This run uses the ASAP7 PDK with modified .lib files. The gates' delay, capacitance and power values were changed, so the results differ from those of the original ASAP7. The other PDK files (.lef, .gds, wire RC) are unchanged.

## config.mk

```make
export PLATFORM = asap7
export DESIGN_NAME = block_cfg_loader
export DESIGN_NICKNAME = d
export VERILOG_FILES = /design/src/rtl/block_cfg_loader.sv
export SDC_FILE = /design/constraint.sdc
export NUM_CORES = 1
export LEC_CHECK = 0
export ABC_CLOCK_PERIOD_IN_PS = 1300
export BUFFER_PORTS_ARGS = -buffer_cell BUFx2_ASAP7_75t_R
export CORE_ASPECT_RATIO = 1.5
export CORE_MARGIN = 1.5
export CORE_UTILIZATION = 56
export CORNER = WC
export CTS_CLUSTER_SIZE = 28
export DETAILED_ROUTE_END_ITERATION = 16
export GPL_TIMING_DRIVEN = 0
export PLACE_DENSITY_LB_ADDON = 0.05
export SYNTH_ARGS = -nofsm -noshare
export SYNTH_HDL_FRONTEND = slang
export SYNTH_SLANG_ARGS = --single-unit
export WC_NLDM_LIB_FILES = /design/modified/asap7sc7p5t_AO_RVT_SS_nldm_211120.lib /design/modified/asap7sc7p5t_INVBUF_RVT_SS_nldm_220122.lib /design/modified/asap7sc7p5t_OA_RVT_SS_nldm_211120.lib /design/modified/asap7sc7p5t_SIMPLE_RVT_SS_nldm_211120.lib /design/modified/asap7sc7p5t_SEQ_RVT_SS_nldm_220123.lib
```

## constraint.sdc

```tcl
# times in ps, capacitances in fF
create_clock -name clk -period 1300 [get_ports clk]
set_input_delay 195 -clock clk [delete_from_list [all_inputs] [get_ports clk]]
set_output_delay 195 -clock clk [all_outputs]
set_load 5 [all_outputs]
```

## src/rtl/block_cfg_loader.sv

```systemverilog
// block_cfg_loader
// Streams a bitstream of size-bit words into a serial config_cell chain of
// chain_len bits. A load pulses cfg_reset once to clear the chain. It then
// accepts words one at a time and shifts each word out LSB first. When the
// last chain bit has been sent it stops, and it discards any unused tail of
// the final word.
//
// Ports
//   clk         single clock, all state changes on posedge
//   reset       asynchronous active-low reset
//   start       begin a full chain load (only honoured in IDLE)
//   word_in     configuration word from the bitstream source
//   word_valid  word_in holds a valid word
//   word_ready  loader accepts word_in this cycle
//   cfg_reset   one-cycle clear pulse to the chain
//   cfg_shift   shift strobe; chain samples cfg_bit while this is high
//   cfg_bit     serial data to the chain (0 when not shifting)
//   busy        load in progress
//   done        last load completed; held until the next accepted start
module block_cfg_loader #(
   parameter int size      = 32,
   parameter int chain_len = 64
) (
   input  logic            clk,
   input  logic            reset,
   input  logic            start,
   input  logic [size-1:0] word_in,
   input  logic            word_valid,
   output logic            word_ready,
   output logic            cfg_reset,
   output logic            cfg_shift,
   output logic            cfg_bit,
   output logic            busy,
   output logic            done
);

   localparam int BW = (size > 1) ? $clog2(size) : 1;
   localparam int TW = $clog2(chain_len + 1);

   typedef enum logic [2:0] {IDLE, CLEAR, LOAD, SHIFT, DONE} state_t;

   state_t          state, state_nxt;
   logic [size-1:0] shreg;
   logic [BW-1:0]   bit_idx;
   logic [TW-1:0]   total;
   logic            done_q;
   logic            last_bit;
   logic            word_end;

   // Chain-length limit takes priority over word boundary, so the tail of a
   // partially used final word is dropped.
   assign last_bit = (total == TW'(chain_len - 1));
   assign word_end = (bit_idx == BW'(size - 1));

   always_ff @(posedge clk or negedge reset) begin
      if (!reset) state <= IDLE;
      else        state <= state_nxt;
   end

   // Next state plus Moore output decode. Outputs depend only on registered
   // state and datapath, so an asynchronous reset drops them at once.
   always_comb begin
      state_nxt  = state;
      word_ready = 1'b0;
      cfg_reset  = 1'b0;
      cfg_shift  = 1'b0;
      cfg_bit    = 1'b0;
      busy       = 1'b1;
      case (state)
         IDLE: begin
            busy = 1'b0;
            if (start) state_nxt = CLEAR;
         end
         CLEAR: begin
            cfg_reset = 1'b1;
            state_nxt = LOAD;
         end
         LOAD: begin
            word_ready = 1'b1;
            if (word_valid) state_nxt = SHIFT;
         end
         SHIFT: begin
            cfg_shift = 1'b1;
            cfg_bit   = shreg[bit_idx];
            if (last_bit)      state_nxt = DONE;
            else if (word_end) state_nxt = LOAD;
         end
         DONE: state_nxt = IDLE;
         default: begin
            busy      = 1'b0;
            state_nxt = IDLE;
         end
      endcase
   end

   always_ff @(posedge clk or negedge reset) begin
      if (!reset) begin
         shreg   <= '0;
         bit_idx <= '0;
         total   <= '0;
         done_q  <= 1'b0;
      end else begin
         case (state)
            IDLE: if (start) done_q <= 1'b0;
            CLEAR: begin
               bit_idx <= '0;
               total   <= '0;
            end
            LOAD: if (word_valid) begin
               shreg   <= word_in;
               bit_idx <= '0;
            end
            SHIFT: begin
               bit_idx <= bit_idx + 1'b1;
               total   <= total + 1'b1;
               if (last_bit) done_q <= 1'b1;
            end
            default: ;
         endcase
      end
   end

   assign done = done_q;

endmodule

```

## asap7_excerpts/config.mk

```make
# From asap7/config.mk (excerpt)
# The design's config.mk overrides what is set with ?=.
export DONT_USE_CELLS          = *x1p*_ASAP7* *xp*_ASAP7*
export DONT_USE_CELLS          += SDF* ICG*
export PLACE_DENSITY ?= 0.60
export MIN_ROUTING_LAYER       ?= M2
export MIN_CLK_ROUTING_LAYER   ?= M4
export MAX_ROUTING_LAYER       ?= M7
```

## asap7_excerpts/tech.lef

```lef
# From asap7/lef/asap7_tech_1x_201209.lef (excerpt)
LAYER M2
  TYPE ROUTING ;
  DIRECTION HORIZONTAL ;
  WIDTH 0.018 ;
  PITCH 0.045 0.036 ;
END M2
LAYER M3
  TYPE ROUTING ;
  DIRECTION VERTICAL ;
  PITCH 0.036 ;
  WIDTH 0.018 ;
END M3
LAYER M4
  TYPE ROUTING ;
  DIRECTION HORIZONTAL ;
  PITCH 0.048 ;
  WIDTH 0.024 ;
END M4
LAYER M5
  TYPE ROUTING ;
  DIRECTION VERTICAL ;
  PITCH 0.048 ;
  WIDTH 0.024 ;
END M5
LAYER M6
  TYPE ROUTING ;
  DIRECTION HORIZONTAL ;
  PITCH 0.064 ;
  WIDTH 0.032 ;
END M6
LAYER M7
  TYPE ROUTING ;
  DIRECTION VERTICAL ;
  PITCH 0.064 ;
  WIDTH 0.032 ;
  TYPE ROUTING ;
  DIRECTION VERTICAL ;
END M7
# From asap7/lef/asap7sc7p5t_28_R_1x_220121a.lef (excerpt)
SITE asap7sc7p5t
  CLASS CORE ;
  SIZE 0.054 BY 0.270 ;
END asap7sc7p5t
```

## asap7_excerpts/setRC.tcl

```tcl
# From asap7/setRC.tcl (excerpt)
# kohm/um and fF/um, for estimates until the routed wires are extracted.
set_layer_rc -layer M2 -resistance 4.62311E-02 -capacitance 1.84542E-01
set_layer_rc -layer M3 -resistance 3.63251E-02 -capacitance 1.53955E-01
set_layer_rc -layer M4 -resistance 2.03083E-02 -capacitance 1.89434E-01
set_layer_rc -layer M5 -resistance 1.93005E-02 -capacitance 1.71593E-01
set_layer_rc -layer M6 -resistance 1.18619E-02 -capacitance 1.76146E-01
set_layer_rc -layer M7 -resistance 1.25311E-02 -capacitance 1.47030E-01
set_wire_rc -signal -resistance 3.23151E-02 -capacitance 1.73323E-01
set_wire_rc -clock -resistance 5.13971E-02 -capacitance 1.44549E-01
```

## asap7_excerpts/modified/cells.lib

```liberty
/* modified .lib (not the original values) */
/* Excerpt of the modified library that the flow read. Cells: for some kinds of gate, the type with
   the most total area after synthesis (run 1). Some cells of the worst setup path after synthesis
   (run 1) are included. Some of that path's arcs have their delay table, with only the index points
   near the path's slews and loads. Of an arc's conditions, only those that set its delay on the
   path are kept. The other tables are samples, cut to their first index points. All files have the
   units and conditions of the first. Everything else is left out. */
/* /design/modified/asap7sc7p5t_AO_RVT_SS_nldm_211120.lib (modified) */
library (asap7sc7p5t_AO_RVT_SS_nldm_211120) {
  delay_model : table_lookup;
  capacitive_load_unit (1,ff);
  leakage_power_unit : "1pW";
  time_unit : "1ps";
  voltage_unit : "1V";
  input_threshold_pct_fall : 50;
  input_threshold_pct_rise : 50;
  nom_voltage : 0.63;
  output_threshold_pct_fall : 50;
  output_threshold_pct_rise : 50;
  slew_lower_threshold_pct_fall : 10;
  slew_lower_threshold_pct_rise : 10;
  slew_upper_threshold_pct_fall : 90;
  slew_upper_threshold_pct_rise : 90;
  lu_table_template (delay_template_7x7_x1) {
    variable_1 : input_net_transition;
    variable_2 : total_output_net_capacitance;
  }
  power_lut_template (power_template_7x7_x1) {
    variable_1 : input_transition_time;
    variable_2 : total_output_net_capacitance;
  }
  cell (AO21x1_ASAP7_75t_R) {
    area : 0.08748;
    leakage_power () {
      value : 2760.34;
    }
    pin (Y) {
      direction : output;
      function : "(A1 * A2) + (B)";
      timing () {
        related_pin : "B";
        timing_sense : positive_unate;
        timing_type : combinational;
        when : "(!A1 * A2)";
        cell_fall (delay_template_7x7_x1) {
          index_1 ("5, 10");
          index_2 ("0.72, 1.44, 2.88");
          values ( \
            "22.8445, 26.2277, 32.0195", \
            "23.7662, 27.14, 32.9316" \
          );
        }
      }
      internal_power () {
        related_pin : "B";
        when : "(!A1 * !A2)";
        rise_power (power_template_7x7_x1) {
          index_1 ("5, 10, 20");
          index_2 ("0.72, 1.44, 2.88");
          values ( \
            "0.104861, 0.108301, 0.110929", \
            "0.101823, 0.105396, 0.108273", \
            "0.0962384, 0.0993999, 0.10298" \
          );
        }
      }
    }
    pin (A1) {
      direction : input;
      capacitance : 0.483636;
    }
    pin (A2) {
      direction : input;
      capacitance : 0.496557;
    }
    pin (B) {
      direction : input;
      capacitance : 0.497393;
    }
  }
  cell (AO22x1_ASAP7_75t_R) {
    area : 0.13122;
    pin (Y) {
      direction : output;
      function : "(A1 * A2) + (B1 * B2)";
      timing () {
        related_pin : "B1";
        timing_sense : positive_unate;
        timing_type : combinational;
        when : "(!A1 * A2 * B2)";
        cell_fall (delay_template_7x7_x1) {
          index_1 ("5, 10");
          index_2 ("0.72, 1.44");
          values ( \
            "27.2544, 30.9606", \
            "28.1823, 31.8712" \
          );
        }
      }
    }
    pin (A1) {
      direction : input;
      capacitance : 0.32657;
    }
    pin (A2) {
      direction : input;
      capacitance : 0.357838;
    }
    pin (B1) {
      direction : input;
      capacitance : 0.347621;
    }
    pin (B2) {
      direction : input;
      capacitance : 0.371658;
    }
  }
}
/* /design/modified/asap7sc7p5t_INVBUF_RVT_SS_nldm_220122.lib (modified) */
library (asap7sc7p5t_INVBUF_RVT_SS_nldm_211120) {
  lu_table_template (delay_template_7x7_x1) {
    variable_1 : input_net_transition;
    variable_2 : total_output_net_capacitance;
  }
  cell (BUFx2_ASAP7_75t_R) {
    area : 0.0729;
    leakage_power () {
      value : 1716.17;
    }
    pin (Y) {
      direction : output;
      function : "A";
      timing () {
        related_pin : "A";
        timing_sense : positive_unate;
        timing_type : combinational;
        cell_fall (delay_template_7x7_x1) {
          index_1 ("20, 40, 80");
          index_2 ("2.88, 5.76");
          values ( \
            "28.2052, 34.1304", \
            "33.4841, 39.3857", \
            "42.0383, 48.1669" \
          );
        }
      }
    }
    pin (A) {
      direction : input;
      capacitance : 0.511565;
    }
  }
  cell (INVx1_ASAP7_75t_R) {
    area : 0.04374;
    leakage_power () {
      value : 813.232;
    }
    pin (Y) {
      direction : output;
      function : "!A";
      timing () {
        related_pin : "A";
        timing_sense : negative_unate;
        timing_type : combinational;
        cell_rise (delay_template_7x7_x1) {
          index_1 ("5, 10");
          index_2 ("0.72, 1.44, 2.88");
          values ( \
            "11.8239, 17.4017, 28.4157", \
            "13.9295, 19.5459, 30.5724" \
          );
        }
      }
    }
    pin (A) {
      direction : input;
      capacitance : 0.596129;
    }
  }
}
/* /design/modified/asap7sc7p5t_OA_RVT_SS_nldm_211120.lib (modified) */
library (asap7sc7p5t_OA_RVT_SS_nldm_211120) {
  lu_table_template (delay_template_7x7_x1) {
    variable_1 : input_net_transition;
    variable_2 : total_output_net_capacitance;
  }
  cell (OA33x2_ASAP7_75t_R) {
    area : 0.1458;
    pin (Y) {
      direction : output;
      function : "(A1 * B1) + (A1 * B2) + (A1 * B3) + (A2 * B1) + (A2 * B2) + (A2 * B3) + (A3 * B1) + (A3 * B2) + (A3 * B3)";
      timing () {
        related_pin : "A2";
        timing_sense : positive_unate;
        timing_type : combinational;
        when : "(!A1 * !A3 * B1 * B2 * !B3)";
        cell_fall (delay_template_7x7_x1) {
          index_1 ("5, 10, 20");
          index_2 ("1.44, 2.88, 5.76");
          values ( \
            "80.9927, 90.2163, 104.507", \
            "82.5611, 91.7722, 106.072", \
            "85.5373, 94.7587, 109.07" \
          );
        }
      }
    }
    pin (A1) {
      direction : input;
      capacitance : 0.632375;
    }
    pin (A2) {
      direction : input;
      capacitance : 0.594886;
    }
    pin (A3) {
      direction : input;
      capacitance : 0.67697;
    }
    pin (B1) {
      direction : input;
      capacitance : 0.674754;
    }
    pin (B2) {
      direction : input;
      capacitance : 0.648517;
    }
    pin (B3) {
      direction : input;
      capacitance : 0.722561;
    }
  }
  cell (OAI21x1_ASAP7_75t_R) {
    area : 0.11664;
    leakage_power () {
      value : 2138.32;
    }
    pin (Y) {
      direction : output;
      function : "(!A1 * !A2) + (!B)";
    }
    pin (A1) {
      direction : input;
      capacitance : 1.36756;
    }
    pin (A2) {
      direction : input;
      capacitance : 1.16291;
    }
    pin (B) {
      direction : input;
      capacitance : 1.55285;
    }
  }
}
/* /design/modified/asap7sc7p5t_SIMPLE_RVT_SS_nldm_211120.lib (modified) */
library (asap7sc7p5t_SIMPLE_RVT_SS_nldm_211120) {
  lu_table_template (delay_template_7x7_x1) {
    variable_1 : input_net_transition;
    variable_2 : total_output_net_capacitance;
  }
  power_lut_template (power_template_7x7_x1) {
    variable_1 : input_transition_time;
    variable_2 : total_output_net_capacitance;
  }
  cell (AND2x2_ASAP7_75t_R) {
    area : 0.08748;
    leakage_power () {
      value : 3884.55;
    }
    pin (Y) {
      direction : output;
      function : "(A * B)";
      timing () {
        related_pin : "A";
        timing_sense : positive_unate;
        timing_type : combinational;
        cell_fall (delay_template_7x7_x1) {
          index_1 ("10, 20, 40");
          index_2 ("1.44, 2.88, 5.76");
          values ( \
            "26.343, 30.3249, 37.0599", \
            "29.3189, 33.3103, 40.0462", \
            "35.5416, 39.518, 46.2804" \
          );
        }
      }
    }
    pin (A) {
      direction : input;
      capacitance : 0.55042;
    }
    pin (B) {
      direction : input;
      capacitance : 0.603177;
    }
  }
  cell (NAND2x1_ASAP7_75t_R) {
    area : 0.08748;
    leakage_power () {
      value : 1631.84;
    }
    pin (Y) {
      direction : output;
      function : "(!A) + (!B)";
      timing () {
        related_pin : "A";
        timing_sense : negative_unate;
        timing_type : combinational;
        cell_rise (delay_template_7x7_x1) {
          index_1 ("5, 10");
          index_2 ("0.72, 1.44, 2.88");
          values ( \
            "10.5673, 13.9181, 20.4784", \
            "11.7281, 15.1076, 21.6952" \
          );
        }
      }
    }
    pin (A) {
      direction : input;
      capacitance : 1.19312;
    }
    pin (B) {
      direction : input;
      capacitance : 1.19253;
    }
  }
  cell (NOR2x1_ASAP7_75t_R) {
    area : 0.08748;
    leakage_power () {
      value : 1650.09;
    }
    pin (Y) {
      direction : output;
      function : "(!A * !B)";
      timing () {
        related_pin : "A";
        timing_sense : negative_unate;
        timing_type : combinational;
        cell_rise (delay_template_7x7_x1) {
          index_1 ("5, 10");
          index_2 ("0.72, 1.44");
          values ( \
            "12.5502, 16.7353", \
            "14.0191, 18.2353" \
          );
        }
      }
      internal_power () {
        related_pin : "B";
        rise_power (power_template_7x7_x1) {
          index_1 ("5, 10");
          index_2 ("0.72, 1.44");
          values ( \
            "0.234573, 0.237986", \
            "0.228283, 0.232378" \
          );
        }
      }
    }
    pin (A) {
      direction : input;
      capacitance : 1.01542;
    }
    pin (B) {
      direction : input;
      capacitance : 1.03211;
    }
  }
  cell (OR2x2_ASAP7_75t_R) {
    area : 0.08748;
    leakage_power () {
      value : 2306.08;
    }
    pin (Y) {
      direction : output;
      function : "(A) + (B)";
      timing () {
        related_pin : "A";
        timing_sense : positive_unate;
        timing_type : combinational;
        cell_rise (delay_template_7x7_x1) {
          index_1 ("5, 10, 20");
          index_2 ("1.44, 2.88");
          values ( \
            "29.9503, 36.0425", \
            "32.1123, 38.1987", \
            "36.2089, 42.2796" \
          );
        }
      }
    }
    pin (A) {
      direction : input;
      capacitance : 0.600753;
    }
    pin (B) {
      direction : input;
      capacitance : 0.618263;
    }
  }
  cell (TIEHIx1_ASAP7_75t_R) {
    area : 0.04374;
    leakage_power () {
      value : 1.25266;
    }
    pin (H) {
      direction : output;
      function : "1";
    }
  }
  cell (XNOR2x2_ASAP7_75t_R) {
    area : 0.16038;
    leakage_power () {
      value : 4952.74;
    }
    pin (Y) {
      direction : output;
      function : "(A * B) + (!A * !B)";
      timing () {
        related_pin : "A";
        timing_sense : positive_unate;
        timing_type : combinational;
        when : "B";
        cell_rise (delay_template_7x7_x1) {
          index_1 ("5, 10, 20");
          index_2 ("1.44, 2.88");
          values ( \
            "38.0266, 45.0444", \
            "39.6047, 46.625", \
            "42.7151, 49.7225" \
          );
        }
      }
    }
    pin (A) {
      direction : input;
      capacitance : 0.775884;
    }
    pin (B) {
      direction : input;
      capacitance : 0.73856;
    }
  }
}
/* /design/modified/asap7sc7p5t_SEQ_RVT_SS_nldm_220123.lib (modified) */
library (asap7sc7p5t_SEQ_RVT_SS_nldm_220123) {
  lu_table_template (delay_template_7x7) {
    variable_1 : input_net_transition;
    variable_2 : total_output_net_capacitance;
  }
  power_lut_template (passive_power_template_7x1) {
    variable_1 : input_transition_time;
  }
  cell (DFFASRHQNx1_ASAP7_75t_R) {
    area : 0.37908;
    leakage_power () {
      value : 4164.57;
    }
    pin (QN) {
      direction : output;
      function : "IQN";
      timing () {
        related_pin : "CLK";
        timing_sense : non_unate;
        timing_type : rising_edge;
        cell_fall (delay_template_7x7) {
          index_1 ("5, 10");
          index_2 ("0.72, 1.44");
          values ( \
            "83.5591, 93.2863", \
            "85.4645, 95.2137" \
          );
        }
      }
    }
    pin (CLK) {
      direction : input;
      capacitance : 0.381904;
      internal_power () {
        when : "(!D * !RESETN * !SETN * !QN)";
        rise_power (passive_power_template_7x1) {
          index_1 ("5, 10, 20");
          values ( \
            "0.275948, 0.273905, 0.270668" \
          );
        }
      }
    }
    pin (D) {
      direction : input;
      capacitance : 0.464474;
    }
    pin (RESETN) {
      direction : input;
      capacitance : 0.619542;
    }
    pin (SETN) {
      direction : input;
      capacitance : 0.903241;
    }
    ff (IQN,IQNN) {
      clear : "!SETN";
      clocked_on : "CLK";
      next_state : "!D";
      preset : "!RESETN";
    }
  }
}
```

(results with the modified .lib)
Cells and area after synthesis (run 1), for the excerpt's cell types
{"cell": "DFFASRHQNx1", "count": 48, "area_um2": 18.196}
{"cell": "AO21x1", "count": 58, "area_um2": 5.074}
{"cell": "NOR2x1", "count": 37, "area_um2": 3.237}
{"cell": "AND2x2", "count": 22, "area_um2": 1.925}
{"cell": "AO22x1", "count": 10, "area_um2": 1.312}
{"cell": "BUFx2", "count": 16, "area_um2": 1.166}
{"cell": "OAI21x1", "count": 6, "area_um2": 0.700}
{"cell": "NAND2x1", "count": 6, "area_um2": 0.525}
{"cell": "INVx1", "count": 10, "area_um2": 0.437}
{"cell": "OR2x2", "count": 4, "area_um2": 0.350}
{"cell": "OA33x2", "count": 2, "area_um2": 0.292}
{"cell": "XNOR2x2", "count": 1, "area_um2": 0.160}
{"cell": "TIEHIx1", "count": 1, "area_um2": 0.044}
{"cell": "types not in the excerpt (15)", "count": 28, "area_um2": 3.091}
{"cell": "all cells", "count": 249, "area_um2": 36.508}

Slew, load and delay along the worst setup path after synthesis (run 1)
OpenSTA, ideal clock, no wires.
{"block": "synth_path_start", "path_type": "reg2out", "launch_clock_arrival_ps": 0.0}
{"cell": "DFFASRHQNx1", "arc": "CLK -> QN", "edges": "rise -> fall", "input_slew_ps": 0.0, "load_fF": 1.11, "arc_delay_ps": 86.9, "t_out_ps": 86.9}
{"cell": "BUFx2", "arc": "A -> Y", "edges": "fall -> fall", "input_slew_ps": 41.9, "load_fF": 5.51, "arc_delay_ps": 39.3, "t_out_ps": 126.2}
{"cell": "BUFx2", "arc": "A -> Y", "edges": "fall -> fall", "input_slew_ps": 26.0, "load_fF": 5.70, "arc_delay_ps": 35.6, "t_out_ps": 161.7}
{"cell": "AND2x2", "arc": "A -> Y", "edges": "fall -> fall", "input_slew_ps": 26.5, "load_fF": 0.50, "arc_delay_ps": 28.7, "t_out_ps": 190.5}
{"cell": "AO21x1", "arc": "B -> Y", "edges": "fall -> fall", "input_slew_ps": 9.8, "load_fF": 0.34, "arc_delay_ps": 22.0, "t_out_ps": 212.4}
{"cell": "AO22x1", "arc": "B1 -> Y", "edges": "fall -> fall", "input_slew_ps": 9.1, "load_fF": 0.59, "arc_delay_ps": 27.4, "t_out_ps": 239.8}
{"cell": "OA33x2", "arc": "A2 -> Y", "edges": "fall -> fall", "input_slew_ps": 12.0, "load_fF": 0.83, "arc_delay_ps": 79.3, "t_out_ps": 319.1}
{"cell": "AOI21x1", "arc": "A2 -> Y", "edges": "fall -> rise", "input_slew_ps": 31.1, "load_fF": 5.00, "arc_delay_ps": 35.7, "t_out_ps": 354.8}
{"block": "synth_capture", "t_arrival_ps": 354.8, "t_required_ps": 1105.0, "path_slack_ps": 750.2}

(results with the modified .lib)
==> results.py, run 1 <==
metrics = {
    "cts": {
        "hold_buffers": 0,
        "clk_latency_ps": 60,
        "clock-root-buffer": "BUFx2",
        "cts.sinks": 48,
        "cts_buffer_depth": 2,
        "cts_tree": "built",
        "cts_made_buffers": 5,
        "clk_pin_slew_ps": 45,
        "ctsHtreeMaxLevel": 2,
        "cts_setup_buffers": 0,
        "cts_resized": 0,
    },
    "setup_path": {
        "cp_cell_sequence": "BUFx2 -> BUFx2 -> AND2x2 -> AO21x1 -> AO22x1 -> OA33x2 -> AOI21x1 -> BUFx2",
        "critPathLaunchType": "flip-flop",
        "path_class": "flip-flop to primary output",
        "cp_data_required_time_ps": 1105,
        "critPathTopFamily": "compound AO/OA/AOI/OAI gates",
        "worstSetupEndpointType": "primary output",
        "max_stage_delay_ps": 105,
        "critical_path_buf_inv_count": 3,
        "worstPathArrival_ps": 462,
        "cp_max_fo": 10,
        "cpMostUsedCell": "BUFx2",
        "crit_slowest_cell": "DFFASRHQNx1",
    },
    "timing": {
        "rsz0062_at_grt": "false",
        "setup_viol": 0,
        "slew_headroom": 0.331,
        "layout_min_cycle_time_ps": 657,
        "max_freq_mhz": 1520,
        "slew_violations": 0,
        "finClkSkew_ps": 6.49,
        "hold_violations": 0,
        "timing_worst_slew_pin_value_ps": 214,
        "tns_ps": 0,
        "min_period_over_period": 0.505,
        "worst_slack_ps": 643,
    },
    "route": {
        "drc": 0,
        "drt-initial-drc-count": 30,
        "antenna_left": 0,
        "vias": 2467,
        "vias_per_cell": 5.92,
        "wirelength_um": 653,
        "drt_first_pass_iters": 4,
        "wl_per_cell_um": 1.57,
    },
    "logic_synthesis": {
        "ys.flop_type": "DFFASRHQNx1",
        "yosysSeqAreaShare": 0.498,
        "async_flop_share": 1.00,
        "synth_compound_gate_area_share": 0.242,
        "ys_seq_elements": 48,
        "yosys.area_share.simple": 0.200,
        "yosys_warnings": 1,
        "synth_comb_area_leader": "compound AO/OA/AOI/OAI gates",
        "netlist_area_um2": 36.5,
        "synth-xor-area-share": 0.00879,
        "synth_cell_types": 28,
        "yosys.area_share.adder": 0,
        "synthCells": 249,
        "synth_area_per_cell_um2": 0.147,
    },
    "layout": {
        "drive_gt1_frac": 0.313,
        "finalNetCount": 380,
        "fin_util": 0.696,
        "area_delta_synth_final_pct": 21.1,
        "n_antenna_cell": 0,
    },
    "global_route": {
        "grtUsagem3": 0.152,
        "grt_first_pass_wirelength_mm": 1.08,
        "grt_use_m4": 0.0232,
        "busiest_layer": "M3",
        "grt_max_degree": 49,
        "grt.total_usage": 0.0683,
        "grt_pass1_vias": 2496,
        "use_m2": 0.127,
        "overflow": 0,
    },
    "floorplanning": {
        "start_util": 0.575,
        "design.core.area_um2": 63.5,
        "rows": 36,
        "ios": 42,
        "die_x_um": 9.59,
        "die-area_um2": 124,
        "die_h_um": 12.9,
    },
    "placement": {
        "post-place-ws_ps": 714,
        "gp_congestion": 0.536,
        "port_buffers": 41,
        "dp_hpwl_um": 512,
    },
    "power": {
        "pwr-share-seq": 0.412,
        "p_sw_frac": 0.323,
        "ir_drop_mv": 1.01,
        "clock_power_share": 0.073,
        "switchingPower_mw": 0.0639,
        "p_comb_frac": 0.514,
        "power_density_nw_per_um2": 4470,
        "p_int_mw": 0.133,
        "p_leak_nw": 481,
    },
    "outcome": {
        "status": "complete, no violations",
    },
    "worst_hold_path": {
        "min_path_type": "flip-flop to flip-flop",
    },
    "job": {
        "cap_viol_max_count": 0,
    },
}
-- worst reg2reg max path, delay by kind of cell, from the launching register on --
family | cells | stage delay [ps]
AOI/OAI and AO/OA | 2 | 58
and+or+nand+nor | 3 | 244
DFF | 1 | 138
-- path summary, 6_finish.rpt --
path	startpoint	end	slack (ps)	cells after the start
hold reg to reg	done	done	98	1
min in group asynchronous	reset	shreg[31]	159	1
setup / recovery	bit_idx[0]	cfg_bit	643	8
hold / removal	done	done	98	1
max in group asynchronous	reset	shreg[19]	1084	1
setup reg to reg	total[1]	total[6]	835	5
-- cell families (layout without fill, tap and decap cells) --
kind of cell	count (synthesis)	count (layout)
simple gates	81	81
compound gates	89	89
xor+xnor	2	2
other cells	1	48
flops	48	48
buf+inv	28	77
-- area by class of cell --
type / instances / area [µm²]
buffer: 17 / 1.31
clock buffer: 6 / 0.437
clock inverter: 2 / 0.131
fill: 359 / 19.3
inverter: 11 / 0.496
multi-input combinational: 172 / 16.5
sequential: 48 / 18.2
tap: 72 / 2.10
tie: 48 / 2.10
timing repair buffer: 41 / 2.99
-- registers in the layout (all words and copies together), names as in the netlist --
signal,cells
done,1
total,7
bit_idx,5
state,3
shreg,32
-- power groups by stage --
stage | logic, mW | registers [mW] | clock network, mW
after floorplan | 0.0892 | 0.0812 | 0
after detailed placement | 0.102 | 0.0827 | 0
final | 0.102 | 0.0816 | 0.0145
after CTS | 0.102 | 0.0816 | 0.0147
after global routing | 0.106 | 0.0825 | 0.0157
after global placement | 0.101 | 0.0826 | 0
-- layout by cell type, fill, tap and decap left out, types with 2 or more instances in the layout --
cell / synthesis / layout
OA33x2: 2 / 2
AO22x1: 10 / 10
AND2x2: 22 / 22
OA21x2: 6 / 6
NOR2x1: 37 / 37
OR3x1: 2 / 2
INVx1: 10 / 10
OR2x2: 4 / 4
AND3x1: 5 / 5
NAND2x1: 6 / 6
OAI21x1: 6 / 6
AO21x1: 58 / 58
DFFASRHQNx1: 48 / 48
TIEHIx1: 1 / 48
BUFx2: 16 / 63
AO32x1: 3 / 3
OAI22x1: 2 / 2
INVx2: 1 / 2
-- stage by stage --
step                      hold WS, ps  std cells  power (mW)  area, µm²
after global placement           97.6        409       0.184       43.7
after floorplan                  93.6        296       0.170       38.6
after global routing              101        417       0.204       44.2
after detailed placement         98.3        409       0.185       43.7
final                            98.3        417       0.198       44.2
after CTS                        97.0        417       0.199       44.2
-- synthesized netlist by cell type (2+ instances only) --
library cell,number,share of area
AND2x2,22,0.053
AND3x1,5,0.012
AO21x1,58,0.14
AO22x1,10,0.036
AO32x1,3,0.0096
BUFx2,16,0.032
DFFASRHQNx1,48,0.50
INVx1,10,0.012
NAND2x1,6,0.014
NOR2x1,37,0.089
OA21x2,6,0.017
OA33x2,2,0.0080
OAI21x1,6,0.019
OAI22x1,2,0.0080
OR2x2,4,0.0096
OR3x1,2,0.0048
-- per-layer routing --
layer,vias to the layer above,wire length [µm]
M1,984,-
M2,1316,211
M3,131,352
M4,36,55
M5,0,35
M6,0,0
M7,-,0
No activity file was read; power rests on OpenSTA's default activity.
==> run 2, diff against run 1 <==
Settings changed: ABC_AREA from default to 1, ABC_CLOCK_PERIOD_IN_PS 1300 to 670.
Clock period 1300 ps to 670 ps, I/O delays scaled along.
(results with the modified .lib)
==> results.py, run 2 <==
metrics = {
    "logic_synthesis": {
        "netlist_area_um2": 40.2,
        "synth_top_area_cell": "DFFASRHQNx1",
        "synthCells": 276,
        "yosysMostFrequentCell": "DFFASRHQNx1",
        "yosys-top-cells-area": "DFFASRHQNx1 45%, AO21x1 8.9%, NOR2x1 8.5%",
        "synth_area_per_cell_um2": 0.146,
        "yosysSeqAreaShare": 0.452,
        "synth_cell_types": 32,
        "async_flop_share": 1.00,
        "ys.flop_type": "DFFASRHQNx1",
        "yosys-top-cells-count": "48 x DFFASRHQNx1, 41 x AO21x1, 39 x NOR2x1, 28 x INVx1, 20 x NAND2x1",
        "ys_seq_elements": 48,
        "yosys.area.top_type_share": 0.452,
        "yosys_warnings": 1,
    },
    "floorplanning": {
        "design.core.area_um2": 70.4,
        "start_util": 0.572,
        "die_x_um": 9.92,
        "die_h_um": 13.4,
        "die-area_um2": 133,
        "ios": 42,
        "rows": 38,
    },
    "cts": {
        "clock-root-buffer": "BUFx2",
        "clk_latency_ps": 62,
        "clk_pin_slew_ps": 47,
        "cts_resized": 0,
        "cts_buffer_depth": 2,
        "hold_buffers": 0,
        "cts_made_buffers": 5,
        "cts_setup_buffers": 0,
        "cts.sinks": 48,
        "cts_tree": "built",
        "ctsHtreeMaxLevel": 2,
    },
    "timing": {
        "slew_headroom": 0.330,
        "finClkSkew_ps": 7.79,
        "slew_violations": 0,
        "tns_ps": 0,
        "max_freq_mhz": 1980,
        "worst_slack_ps": 164,
        "timing_worst_slew_pin_value_ps": 214,
        "rsz0062_at_grt": "false",
        "layout_min_cycle_time_ps": 506,
        "setup_viol": 0,
        "min_period_over_period": 0.755,
        "hold_violations": 0,
    },
    "route": {
        "dr_wl_m4_um": 60,
        "wl_per_cell_um": 1.54,
        "wl_m2_um": 224,
        "drt_first_pass_iters": 2,
        "vias": 2575,
        "drc": 0,
        "antenna_left": 0,
        "vias_per_cell": 5.75,
        "drt-initial-drc-count": 53,
        "wirelength_um": 689,
        "wl_m3_um": 370,
    },
    "power": {
        "power_density_nw_per_um2": 8380,
        "ir_drop_mv": 1.88,
        "p_leak_nw": 542,
        "finalPower_mw": 0.404,
    },
    "layout": {
        "finalNetCount": 407,
        "largest_registers": "shreg (32), total (7), bit_idx (5)",
        "multi_input_area_um2": 18.1,
        "largest_reg_flops": 32,
        "seqCellArea_um2": 18.2,
        "fin_cells": 448,
        "fill_cells": 429,
        "layout_commonest_cell": "BUFx2",
        "drive_gt1_frac": 0.274,
        "largest-register": "shreg",
        "n_antenna_cell": 0,
        "final_cell_mix": "56 x BUFx2, 48 x DFFASRHQNx1, 48 x TIEHIx1",
        "area_delta_synth_final_pct": 19.8,
    },
    "outcome": {
        "status": "complete, no violations",
    },
    "placement": {
        "port_buffers": 41,
        "gp_congestion": 0.530,
        "dp_hpwl_um": 533,
        "placed_cells": 440,
        "post-place-ws_ps": 242,
    },
    "setup_path": {
        "cp_data_required_time_ps": 570,
        "path_class": "flip-flop to primary output",
        "worstSetupEndpointType": "primary output",
        "cp_max_fo": 9,
        "worstPathArrival_ps": 405,
        "critPathLaunchType": "flip-flop",
        "r2r_cells": 5,
    },
    "global_route": {
        "grt_max_degree": 49,
        "grt_pass1_vias": 2643,
        "overflow": 0,
        "grt.total_usage": 0.0680,
        "grt_first_pass_wirelength_mm": 1.17,
    },
    "worst_hold_path": {
        "min_path_type": "primary input to flip-flop",
        "hold_path_depth": 2,
    },
    "job": {
        "cap_viol_max_count": 0,
    },
}
-- run 2: cell count changes in the layout (fill, tap and decap cells not counted), sizes merged, moves of 5 or more --
cell / delta
NAND2: +13
AO22: -10
AND2: -8
OAI21: -5
AO21: -18
AOI21: +11
OR2: -5
NAND3: +12
INV: +23
-- run 2: worst max-delay path: stages, from the launching register on --
cell	delay, ps
DFFASRHQNx1	117
BUFx12f	32
NOR2x2	41
AND2x2	38
NOR2x1	16
AOI21x1	16
NAND2x1	11
AO21x1	26
NAND2x1	12
BUFx2	31
-- run 2: final cells by class --
class                   instances  area share
well taps                      76      0.0460
repair buffers                 41      0.0620
clock buffers                   8      0.0142
tie cells                      48      0.0436
flip-flops and latches         48       0.378
plain buffers                  19      0.0460
multi-input cells             172       0.375
inverters                      36      0.0357
-- run 2: metal layers --
| layer | GRT usage | vias to the layer above |
|---|---|---|
| M7 | 0 | - |
| M6 | 0 | 0 |
| M5 | 0.0270 | 2 |
| M4 | 0.0250 | 32 |
| M3 | 0.154 | 123 |
| M2 | 0.124 | 1390 |
| M1 | - | 1028 |
-- run 2: stage by stage --
stage | util | instance area (µm²) | hold WS [ps]
2_1_floorplan | - | 42.3 | 71.1
3_3_place_gp | 0.675 | 47.5 | 95.1
3_5_place_dp | 0.675 | 47.5 | 96.0
4_1_cts | 0.685 | 48.2 | 43.3
5_1_grt | 0.685 | 48.2 | 38.4
6_report | 0.685 | 48.2 | 44.2
-- run 2: worst paths after layout --
path | slack [ps] | start | end
worst max-delay path | 164 | bit_idx[1] | cfg_bit
worst min-delay path | 44 | word_in[31] | shreg[31]
worst max register to register | 322 | state[1] | shreg[2]
worst min register to register | 94 | total[3] | total[3]
max in group asynchronous | 550 | reset | shreg[3]
min in group asynchronous | 64 | reset | shreg[22]
-- run 2: logic make-up (layout without fill, tap and decap cells) --
logic type / after synthesis / count (layout) / synth area share
AOI/OAI and AO/OA: 72 / 72 / 0.198
xor gates and xnor gates: 2 / 2 / 0.00834
buffers and inverters: 55 / 104 / 0.0979
DFF: 48 / 48 / 0.452
other: 1 / 48 / 0.00109
and+or+nand+nor: 98 / 98 / 0.242
-- run 2: power by group --
part | internal [mW] | leakage [nW] | switching [mW]
Clock | 0.0153 | 9.01 | 0.0187
Sequential | 0.131 | 112 | 0.0249
Combinational | 0.114 | 421 | 0.0996
